<file path="config.mk">
export PLATFORM = ihp-sg13g2
export DESIGN_NAME = jtag_tap_slave_flat
export DESIGN_NICKNAME = d
export VERILOG_FILES = /design/src/rtl/jtag_tap_slave_if.sv /design/src/rtl/jtag_tap_slave.sv /design/src/flat_wrapper.sv
export SDC_FILE = /design/constraint.sdc
export NUM_CORES = 1
export LEC_CHECK = 0
export BUFFER_PORTS_ARGS = -buffer_cell sg13g2_buf_2
export CAP_MARGIN = 10
export CORE_UTILIZATION = 52
export CTS_CLUSTER_SIZE = 5
export DETAILED_ROUTE_END_ITERATION = 6
export PLACE_DENSITY = 0.76
export SYNTH_ARGS = -nofsm -noshare
export SYNTH_HDL_FRONTEND = slang
export SYNTH_SLANG_ARGS = --single-unit
</file>
<file path="constraint.sdc">
create_clock -name clk -period 2.98 [get_ports clk]
set_clock_uncertainty 0.2 [all_clocks]
set_input_delay 0.596 -clock clk [delete_from_list [all_inputs] [get_ports clk]]
set_output_delay 0.596 -clock clk [all_outputs]
set_load 0.02 [all_outputs]
</file>
<file path="src/rtl/jtag_tap_slave_if.sv">
// JTAG TAP slave link bundle.
// Carries the pin-level JTAG signals from the master (tck, tms, tdi, tdo) and the
// user-logic side of the TAP (tap_state, ir, ir_update, capture_data, update_data,
// update_valid).
//   master : drives tck/tms/tdi/capture_data, observes everything else
//   slave  : the TAP controller end
interface jtag_tap_slave_if #(
  parameter int unsigned IR_WIDTH = 10,
  parameter int unsigned DR_WIDTH = 8
);
  logic                tck;
  logic                tms;
  logic                tdi;
  logic                tdo;
  logic [3:0]          tap_state;
  logic [IR_WIDTH-1:0] ir;
  logic                ir_update;
  logic [DR_WIDTH-1:0] capture_data;
  logic [DR_WIDTH-1:0] update_data;
  logic                update_valid;

  modport master (
    output tck, tms, tdi, capture_data,
    input  tdo, tap_state, ir, ir_update, update_data, update_valid
  );

  modport slave (
    input  tck, tms, tdi, capture_data,
    output tdo, tap_state, ir, ir_update, update_data, update_valid
  );
endinterface

</file>
<file path="src/rtl/jtag_tap_slave.sv">
// Target-side IEEE 1149.1 TAP controller in the system clock domain.
// tck/tms/tdi are oversampled through 2-flop synchronizers; a third tck flop
// gives registered one-clk rise/fall strobes. The 16-state TAP machine and the
// IR/DR/bypass shifters advance on the rise strobe; tdo and the update outputs
// change on the fall strobe.
// Ports:
//   clk  : system clock
//   rst  : asynchronous active-high reset
//   bus  : slave modport of jtag_tap_slave_if (JTAG pins + user-logic side)
module jtag_tap_slave #(
  parameter int unsigned         IR_WIDTH   = 10,
  parameter int unsigned         DR_WIDTH   = 8,
  parameter logic [IR_WIDTH-1:0] INSTR_DATA = 10'h002
) (
  input logic             clk,
  input logic             rst,
  jtag_tap_slave_if.slave bus
);

  typedef enum logic [3:0] {
    StTlr   = 4'd0,
    StRti   = 4'd1,
    StSelDr = 4'd2,
    StCapDr = 4'd3,
    StShDr  = 4'd4,
    StEx1Dr = 4'd5,
    StPaDr  = 4'd6,
    StEx2Dr = 4'd7,
    StUpdDr = 4'd8,
    StSelIr = 4'd9,
    StCapIr = 4'd10,
    StShIr  = 4'd11,
    StEx1Ir = 4'd12,
    StPaIr  = 4'd13,
    StEx2Ir = 4'd14,
    StUpdIr = 4'd15
  } tap_state_e;

  // Synchronizers and edge strobes.
  logic tck_s1_q, tck_s2_q, tck_s3_q;
  logic tms_s1_q, tms_s2_q;
  logic tdi_s1_q, tdi_s2_q;
  logic rise_q, fall_q;

  always_ff @(posedge clk or posedge rst) begin
    if (rst) begin
      tck_s1_q <= 1'b0;
      tck_s2_q <= 1'b0;
      tck_s3_q <= 1'b0;
      tms_s1_q <= 1'b0;
      tms_s2_q <= 1'b0;
      tdi_s1_q <= 1'b0;
      tdi_s2_q <= 1'b0;
      rise_q   <= 1'b0;
      fall_q   <= 1'b0;
    end else begin
      tck_s1_q <= bus.tck;
      tck_s2_q <= tck_s1_q;
      tck_s3_q <= tck_s2_q;
      tms_s1_q <= bus.tms;
      tms_s2_q <= tms_s1_q;
      tdi_s1_q <= bus.tdi;
      tdi_s2_q <= tdi_s1_q;
      // Registered so the TAP acts 4 clk after the pin edge.
      rise_q   <= tck_s2_q & ~tck_s3_q;
      fall_q   <= ~tck_s2_q & tck_s3_q;
    end
  end

  tap_state_e          state_q, state_d;
  logic [IR_WIDTH-1:0] ir_shift_q;
  logic [IR_WIDTH-1:0] ir_q;
  logic [DR_WIDTH-1:0] dr_shift_q;
  logic [DR_WIDTH-1:0] update_data_q;
  logic                bypass_q;
  logic                tdo_q;
  logic                ir_update_q;
  logic                update_valid_q;
  logic                dr_sel;

  assign dr_sel = (ir_q == INSTR_DATA);

  always_comb begin
    state_d = state_q;
    unique case (state_q)
      StTlr:   state_d = tms_s2_q ? StTlr   : StRti;
      StRti:   state_d = tms_s2_q ? StSelDr : StRti;
      StSelDr: state_d = tms_s2_q ? StSelIr : StCapDr;
      StCapDr: state_d = tms_s2_q ? StEx1Dr : StShDr;
      StShDr:  state_d = tms_s2_q ? StEx1Dr : StShDr;
      StEx1Dr: state_d = tms_s2_q ? StUpdDr : StPaDr;
      StPaDr:  state_d = tms_s2_q ? StEx2Dr : StPaDr;
      StEx2Dr: state_d = tms_s2_q ? StUpdDr : StShDr;
      StUpdDr: state_d = tms_s2_q ? StSelDr : StRti;
      StSelIr: state_d = tms_s2_q ? StTlr   : StCapIr;
      StCapIr: state_d = tms_s2_q ? StEx1Ir : StShIr;
      StShIr:  state_d = tms_s2_q ? StEx1Ir : StShIr;
      StEx1Ir: state_d = tms_s2_q ? StUpdIr : StPaIr;
      StPaIr:  state_d = tms_s2_q ? StEx2Ir : StPaIr;
      StEx2Ir: state_d = tms_s2_q ? StUpdIr : StShIr;
      StUpdIr: state_d = tms_s2_q ? StSelDr : StRti;
      default: state_d = StTlr;
    endcase
  end

  always_ff @(posedge clk or posedge rst) begin
    if (rst) begin
      state_q        <= StTlr;
      ir_shift_q     <= '0;
      ir_q           <= '1;
      dr_shift_q     <= '0;
      update_data_q  <= '0;
      bypass_q       <= 1'b0;
      tdo_q          <= 1'b0;
      ir_update_q    <= 1'b0;
      update_valid_q <= 1'b0;
    end else begin
      ir_update_q    <= 1'b0;
      update_valid_q <= 1'b0;
      if (rise_q) begin
        // Actions are keyed on the state being left.
        case (state_q)
          StCapIr: ir_shift_q <= {{(IR_WIDTH-2){1'b0}}, 2'b01};
          StCapDr: begin
            if (dr_sel) dr_shift_q <= bus.capture_data;
            else        bypass_q   <= 1'b0;
          end
          StShIr:  ir_shift_q <= {tdi_s2_q, ir_shift_q[IR_WIDTH-1:1]};
          StShDr: begin
            if (dr_sel) dr_shift_q <= {tdi_s2_q, dr_shift_q[DR_WIDTH-1:1]};
            else        bypass_q   <= tdi_s2_q;
          end
          default: ;
        endcase
        state_q <= state_d;
      end else if (fall_q) begin
        tdo_q <= 1'b0;
        case (state_q)
          StUpdIr: begin
            ir_q        <= ir_shift_q;
            ir_update_q <= 1'b1;
          end
          StUpdDr: begin
            if (dr_sel) begin
              update_data_q  <= dr_shift_q;
              update_valid_q <= 1'b1;
            end
          end
          StShIr:  tdo_q <= ir_shift_q[0];
          StShDr:  tdo_q <= dr_sel ? dr_shift_q[0] : bypass_q;
          default: ;
        endcase
      end
      // Test-Logic-Reset holds BYPASS silently.
      if (state_q == StTlr) ir_q <= '1;
    end
  end

  assign bus.tdo          = tdo_q;
  assign bus.tap_state    = state_q;
  assign bus.ir           = ir_q;
  assign bus.ir_update    = ir_update_q;
  assign bus.update_data  = update_data_q;
  assign bus.update_valid = update_valid_q;

endmodule

</file>
<file path="src/flat_wrapper.sv">
// flat-port wrapper written by rule: the top's interface ports become plain ports
module jtag_tap_slave_flat 
#(
  parameter int unsigned         IR_WIDTH   = 10,
  parameter int unsigned         DR_WIDTH   = 8,
  parameter logic [IR_WIDTH-1:0] INSTR_DATA = 10'h002
)
  (clk, rst, bus_tck, bus_tms, bus_tdi, bus_capture_data, bus_tdo, bus_tap_state, bus_ir, bus_ir_update, bus_update_data, bus_update_valid);
  jtag_tap_slave_if #(.IR_WIDTH(IR_WIDTH), .DR_WIDTH(DR_WIDTH)) bus_i ();
  input logic clk;
  input logic rst;
  input wire logic [$bits(bus_i.tck)-1:0] bus_tck;
  input wire logic [$bits(bus_i.tms)-1:0] bus_tms;
  input wire logic [$bits(bus_i.tdi)-1:0] bus_tdi;
  input wire logic [$bits(bus_i.capture_data)-1:0] bus_capture_data;
  output wire logic [$bits(bus_i.tdo)-1:0] bus_tdo;
  output wire logic [$bits(bus_i.tap_state)-1:0] bus_tap_state;
  output wire logic [$bits(bus_i.ir)-1:0] bus_ir;
  output wire logic [$bits(bus_i.ir_update)-1:0] bus_ir_update;
  output wire logic [$bits(bus_i.update_data)-1:0] bus_update_data;
  output wire logic [$bits(bus_i.update_valid)-1:0] bus_update_valid;
  assign bus_i.tck = bus_tck;
  assign bus_i.tms = bus_tms;
  assign bus_i.tdi = bus_tdi;
  assign bus_i.capture_data = bus_capture_data;
  assign bus_tdo = bus_i.tdo;
  assign bus_tap_state = bus_i.tap_state;
  assign bus_ir = bus_i.ir;
  assign bus_ir_update = bus_i.ir_update;
  assign bus_update_data = bus_i.update_data;
  assign bus_update_valid = bus_i.update_valid;
  jtag_tap_slave #(.IR_WIDTH(IR_WIDTH), .DR_WIDTH(DR_WIDTH), .INSTR_DATA(INSTR_DATA)) u_core (.clk(clk), .rst(rst), .bus(bus_i));
endmodule
</file>
==> run_results.csv, run 1 <==
group,metric,value,unit
floorplan,start_util,0.5484,
route,wl_per_cell,22.50,um
synthesis,synth_top_area_share,0.6003,
synthesis,synthCells,225,
layout,fin_area,4895,um^2
power_and_ir_drop,switchingPower,369.7,uW
global_routing,grt_pass1_wl,10690,um
route,dr_wl_metal4,46,um
power_and_ir_drop,ir_worst_vdd,0.005993,V
place,io_buffers,37,
setup_path,start_kind,"register",
synthesis,yosys.area.top_type,"dfrbpq_1",
synthesis,synth_flop_cell,"dfrbpq_1",
floorplan,core_area,7887,um^2
hold_path,min_path_type,"register to register",
power_and_ir_drop,clock_power_share,0.159,
floorplan,die_w,126.2,um
power_and_ir_drop,internal_power,1277,uW
setup_path,reg2reg_from,"u_core.bus.ir[6]",
timing,drv_slew,0,
power_and_ir_drop,p_leak,0.2118,uW
synthesis,ys_seq_area_frac,0.6003,
clocking,clock-sinks,53,
clocking,cts_tree,"built",
route,dr_total_vias,1660,
place,dp_hpwl,4959,um
clocking,clk_path_buf_depth,2,
floorplan,die_height,126.2,um
setup_path,startpoint,"u_core.bus.tap_state[2]",
clocking,clk-insertion-delay-late,0.23,ns
setup_path,crit_required,2.18,ns
route,dr.pass1.iters,4,
global_routing,grt_pass1_vias,1775,
floorplan,ios,38,
synthesis,synthTopCellsByCount,"53 x dfrbpq_1, 28 x o21ai_1, 26 x inv_1, 26 x mux2_1, 17 x nand2_1",
place,place_inst,274,
setup_path,worstRegToRegCells,4,
synthesis,synth_nets,238,
setup_path,crit_arrival,0.83,ns
global_routing,grt_max_degree,9,
route,routed_wl,6457,um
floorplan,tap_cells,0,
place,place.gp.congestion,0.4675,
layout,num_antenna_cells,0,
clocking,root_buffer,"buf_4",
clocking,postCtsSetupBuffers,0,
hold_path,hold-path-cell-count,0,
timing,drv_fanout,0,
timing,fin_crit_sh,0.5457,
place,placed_area,4732,um^2
timing,max_freq,614.9,MHz
setup_path,reg2reg_slack,1.36,ns
setup_path,crit_fanout,8,
synthesis,syn_area,4326,um^2
global_routing,antenna_found_initial,0,
layout,fin_nets,299,
clocking,clkTransAtPathRegs,0.05,ns
route,drt_iter0_markers,78,
power_and_ir_drop,fin_total_pwr,1647,uW
power_and_ir_drop,powerDensity,336.5,nW/um^2
power_and_ir_drop,pwr-share-seq,0.641,
timing,worst_pin_slew,0.4587,ns
setup_path,r2r-end,"u_core.dr_shift_q[7]",
timing,rsz0062_at_grt,"no",
clocking,ctsHtreeMaxLevel,3,
route,viasPerCell,5.784,
layout,syn2layout_area_growth,13.17,%
route,metal3_length,2769,um
timing,hold_viol_final,0,
setup_path,crit_path_end,"bus_tap_state[2]",
run_status,status,"complete, no violations",
floorplan,dieArea,15930,um^2
layout,fin_cells,287,
setup_path,end_kind,"output port",
global_routing,grt-ovfl-total,0,
synthesis,synth_cell_types,27,
synthesis,synth_area_leaders,"dfrbpq_1 60%, mux2_1 11%, o21ai_1 5.9%",
power_and_ir_drop,swShare,0.2245,
floorplan,num_rows,23,
synthesis,yosysWarnings,1,
timing,fin_tns_setup,0,ns
timing,relSlewSlack,0.8171,
route,ant_nets,0,
synthesis,synth_most_common_cell,"dfrbpq_1",
global_routing,track_usage,0.06025,
synthesis,syn_avg_cell_area,19.22,um^2
run,cap_viol_max_count,0,
route,metal2_length,3641,um
power_and_ir_drop,power_frac_comb,0.200,
route,post-route-drc-count,0,
setup_path,crit_type,"register to output port",
layout,drive_gt1_frac,0.1707,
timing,min_period,1.626,ns
timing,finalSetupViolCount,0,
synthesis,ys_seq_elements,53,
clocking,cts_buffers,9,
-- worst max-delay path, stage by stage (launching register included) --
cell	delay [ns]
dfrbpq_1	0.25
buf_1	0.20
buf_2	0.15
-- placed cells by master (no fill, tap or decap), types with 6 or more instances in the layout --
cell	Yosys	routed
a21oi_1	6	6
nor2_1	8	8
mux2_1	26	26
nand3_1	10	10
inv_1	26	29
o21ai_1	28	28
nand2_1	17	17
buf_4	2	9
buf_1	9	24
buf_2	1	37
dfrbpq_1	53	53
nor2b_1	10	10
-- routing by layer --
layer	track usage	vias to the layer above	part of all wire
Metal1	-	921	-
Metal2	0.1509	731	0.56
Metal3	0.09662	8	0.43
Metal4	0	0	0.0071
Metal5	0	-	0
-- registers in the layout, summed over array words and instances (netlist names) --
signal and flops:
u_core.bus.ir 10, u_core.bus.ir_update 1, u_core.bus.tap_state 4, u_core.bus.tdo 1
u_core.bus.update_data 8, u_core.bus.update_valid 1, u_core.bypass_q 1, u_core.dr_shift_q 8
u_core.fall_q 1, u_core.ir_shift_q 10, u_core.rise_q 1, u_core.tck_s1_q 1
u_core.tck_s2_q 1, u_core.tck_s3_q 1, u_core.tdi_s1_q 1, u_core.tdi_s2_q 1
u_core.tms_s1_q 1, u_core.tms_s2_q 1
-- metrics by stage --
| step | worst slack, ns | util | hold WS, ns |
|---|---|---|---|
| detailed placement | 1.200 | 0.6000 | -0.01578 |
| floorplan | 1.048 | - | -0.01642 |
| finish | 1.354 | 0.6207 | 0.002879 |
| global route | 1.248 | 0.6207 | 0.01176 |
| global placement | 1.243 | 0.6000 | -0.01598 |
| CTS | 1.335 | 0.6207 | 0.006939 |
-- worst min path at each step --
stage	start	end	slack [ns]
finish	u_core.tms_s1_q	u_core.tms_s2_q	0.003
global route	u_core.tms_s1_q	u_core.tms_s2_q	0.01
CTS	u_core.tms_s1_q	u_core.tms_s2_q	0.007
detailed placement	u_core.tdi_s1_q	u_core.tdi_s2_q	-0.02
global placement	u_core.tdi_s1_q	u_core.tdi_s2_q	-0.02
floorplan	u_core.tck_s1_q	u_core.tck_s2_q	-0.02
-- final cells by class --
type	instances	area, um^2
clock buffer	9	130.6
clock inverter	3	16.33
fill	398	2992
inverter	26	141.5
multi-input combinational	134	1484
sequential	53	2596
timing repair buffer	62	526.2
-- cells by family after synthesis --
kind of cell / Yosys count / share of synthesized area
AOI/OAI and AO/OA: 42 / 0.09393
muxes: 27 / 0.1137
buffers and inverters: 38 / 0.05663
DFF: 53 / 0.6003
and+or+nand+nor: 65 / 0.1355
-- power groups by stage --
stage / clock network, uW / registers (uW) / logic [uW]
after floorplan: 0 / 1080 / 216
after CTS: 270 / 1060 / 331
final: 262 / 1060 / 330
after global placement: 0 / 1070 / 325
after global routing: 298 / 1060 / 368
after detailed placement: 0 / 1070 / 327
-- repair_timing --
| action | 4_1_cts | 5_1_grt |
|---|---|---|
| endpoints found under the hold margin | 1 | 0 |
| gates resized for setup | 0 | 0 |
| hold buffers | 1 | 0 |
(Power assumes the default switching activity.)
==> run 2: changes to the inputs <==
==> constraint.sdc (replaced) <==
create_clock -name clk -period 1.5 [get_ports clk]
set_clock_uncertainty 0.2 [all_clocks]
set_input_delay 0.3 -clock clk [delete_from_list [all_inputs] [get_ports clk]]
set_output_delay 0.3 -clock clk [all_outputs]
set_load 0.02 [all_outputs]
==> run 2 against run 1 <==
- global-route usage rose by 0.43 points
- non-clock buffer count increased by 11
- clock power up 96%
- combinational power is 99% higher
- cell area up 3.2%
- flip-flop and latch count is the same
- die area stayed put
- clock-buffer cell count unchanged
- setup slack got worse by 1.2 ns
- sequential share of layout area decreased by 1.7 points
- largest power group unchanged
==> run_results.csv, run 2 (same netlist as run 1, synthesis figures left out) <==
group,metric,value,unit
setup_path,crit_fanout,8,
layout,drive_gt1_frac,0.1980,
route,ant_nets,0,
timing,fin_tns_setup,0,ns
place,placed_area,4785,um^2
hold_path,hold-path-cell-count,0,
timing,max_freq,718.7,MHz
global_routing,antenna_found_initial,0,
layout,multiInputGateArea,1484,um^2
timing,hold_viol_final,0,
floorplan,num_rows,23,
layout,fin_nets,310,
setup_path,end_kind,"output port",
power_and_ir_drop,powerDensity,650.1,nW/um^2
route,post-route-drc-count,0,
run_status,status,"complete, no violations",
setup_path,r2r-end,"u_core.dr_shift_q[1]",
route,drt_iter0_markers,107,
timing,finalSetupViolCount,0,
global_routing,track_usage,0.06457,
timing,worst_pin_slew,0.2169,ns
clocking,ctsHtreeMaxLevel,3,
route,wl_per_cell,23.47,um
power_and_ir_drop,p_leak,0.2053,uW
setup_path,start_kind,"register",
layout,final_common_cell,"dfrbpq_1",
timing,timing.hold.ws,0.03267,ns
setup_path,reg2reg_from,"u_core.bus.tap_state[0]",
clocking,clk_path_buf_depth,2,
setup_path,crit_type,"register to output port",
clocking,root_buffer,"buf_4",
place,place.gp.congestion,0.4710,
global_routing,grt_max_degree,9,
hold_path,holdPathEnd,"u_core.tck_s3_q",
floorplan,core_area,7887,um^2
timing,fin_crit_sh,0.9276,
floorplan,dieArea,15930,um^2
timing,relSlewSlack,0.9135,
global_routing,grt-ovfl-total,0,
floorplan,ios,38,
layout,fillCellCount,388,
place,io_buffers,37,
floorplan,tap_cells,0,
route,dr_total_vias,1707,
floorplan,die_height,126.2,um
hold_path,min_path_type,"register to register",
timing,drv_slew,0,
layout,num_antenna_cells,0,
floorplan,start_util,0.5484,
setup_path,crit_required,1.00,ns
route,dr.pass1.iters,4,
setup_path,worstRegToRegCells,5,
hold_path,worstHoldStart,"u_core.tck_s2_q",
clocking,clock-sinks,53,
clocking,cts_buffers,9,
timing,min_period,1.391,ns
layout,layout_common_cells,"53 x dfrbpq_1, 45 x buf_2, 28 x inv_1, 28 x o21ai_1, 26 x mux2_1",
setup_path,crit_arrival,0.89,ns
layout,syn2layout_area_growth,16.82,%
timing,drv_fanout,0,
route,routed_wl,6993,um
global_routing,grt_pass1_vias,1787,
setup_path,reg2reg_slack,0.14,ns
clocking,cts_tree,"built",
clocking,clkTransAtPathRegs,0.05,ns
timing,rsz0062_at_grt,"no",
power_and_ir_drop,ir_worst_vdd,0.004004,V
floorplan,die_w,126.2,um
run,cap_viol_max_count,0,
clocking,clk-insertion-delay-late,0.23,ns
route,viasPerCell,5.728,
global_routing,grt_pass1_wl,11380,um
layout,fin_area,5053,um^2
layout,register_area,2596,um^2
place,dp_hpwl,5296,um
run 2: power breakdown:
part / internal [uW] / switching, uW
Sequential: 2040 / 72.7
Clock: 227 / 287
Combinational: 281 / 376
run 2: layer usage:
layer,up-vias,share of wire,global-route usage,wire length [um]
Metal5,-,0,0,0
Metal4,0,0.023,0.001197,163
Metal3,31,0.42,0.09730,2949
Metal2,730,0.55,0.1688,3880
Metal1,946,-,-,-
run 2: stage by stage:
stage	utilization	std cells	setup WS (ns)	power, uW
CTS	0.6377	295	0.05566	3298
global route	0.6407	298	0.01789	3431
finish	0.6407	298	0.1086	3285
floorplan	-	225	0.2813	2575
detailed placement	0.6066	277	0.07702	2786
global placement	0.6066	277	0.1176	2768
run 2: worst max-delay path by stage:
stage | depth (start not counted) | slack [ns] | from | endpoint
after floorplan | 5 | 0.28 | u_core.bus.ir[7] | u_core.bus.update_data[0]
after global placement | 5 | 0.12 | u_core.bus.ir[7] | u_core.bus.update_data[5]
after detailed placement | 5 | 0.08 | u_core.bus.ir[7] | u_core.bus.update_data[2]
after CTS | 5 | 0.06 | u_core.bus.ir[7] | u_core.bus.update_data[2]
after global routing | 3 | 0.02 | u_core.bus.tap_state[3] | bus_tap_state[3]
final | 3 | 0.11 | u_core.bus.tap_state[3] | bus_tap_state[3]
run 2: critical path, stage by stage, from the launching register on:
cell and delay (ns):
dfrbpq_1 0.22, buf_1 0.13, buf_1 0.17, buf_2 0.14
run 2: what timing repair did:
action / CTS / global route
hold buffers: 6 / 0
gates resized for setup: 0 / 1
setup endpoints to repair: 0 / 9
setup buffers: 0 / 3
endpoints found under the hold margin: 6 / 0
run 2: layout make-up:
| cell class | count | share of cell area |
|---|---|---|
| Sequential cell | 53 | 0.5138 |
| Multi-Input combinational cell | 134 | 0.2937 |
| Timing Repair Buffer | 73 | 0.1350 |
| Inverter | 26 | 0.02837 |
| Clock buffer | 9 | 0.02585 |
| Clock inverter | 3 | 0.003232 |
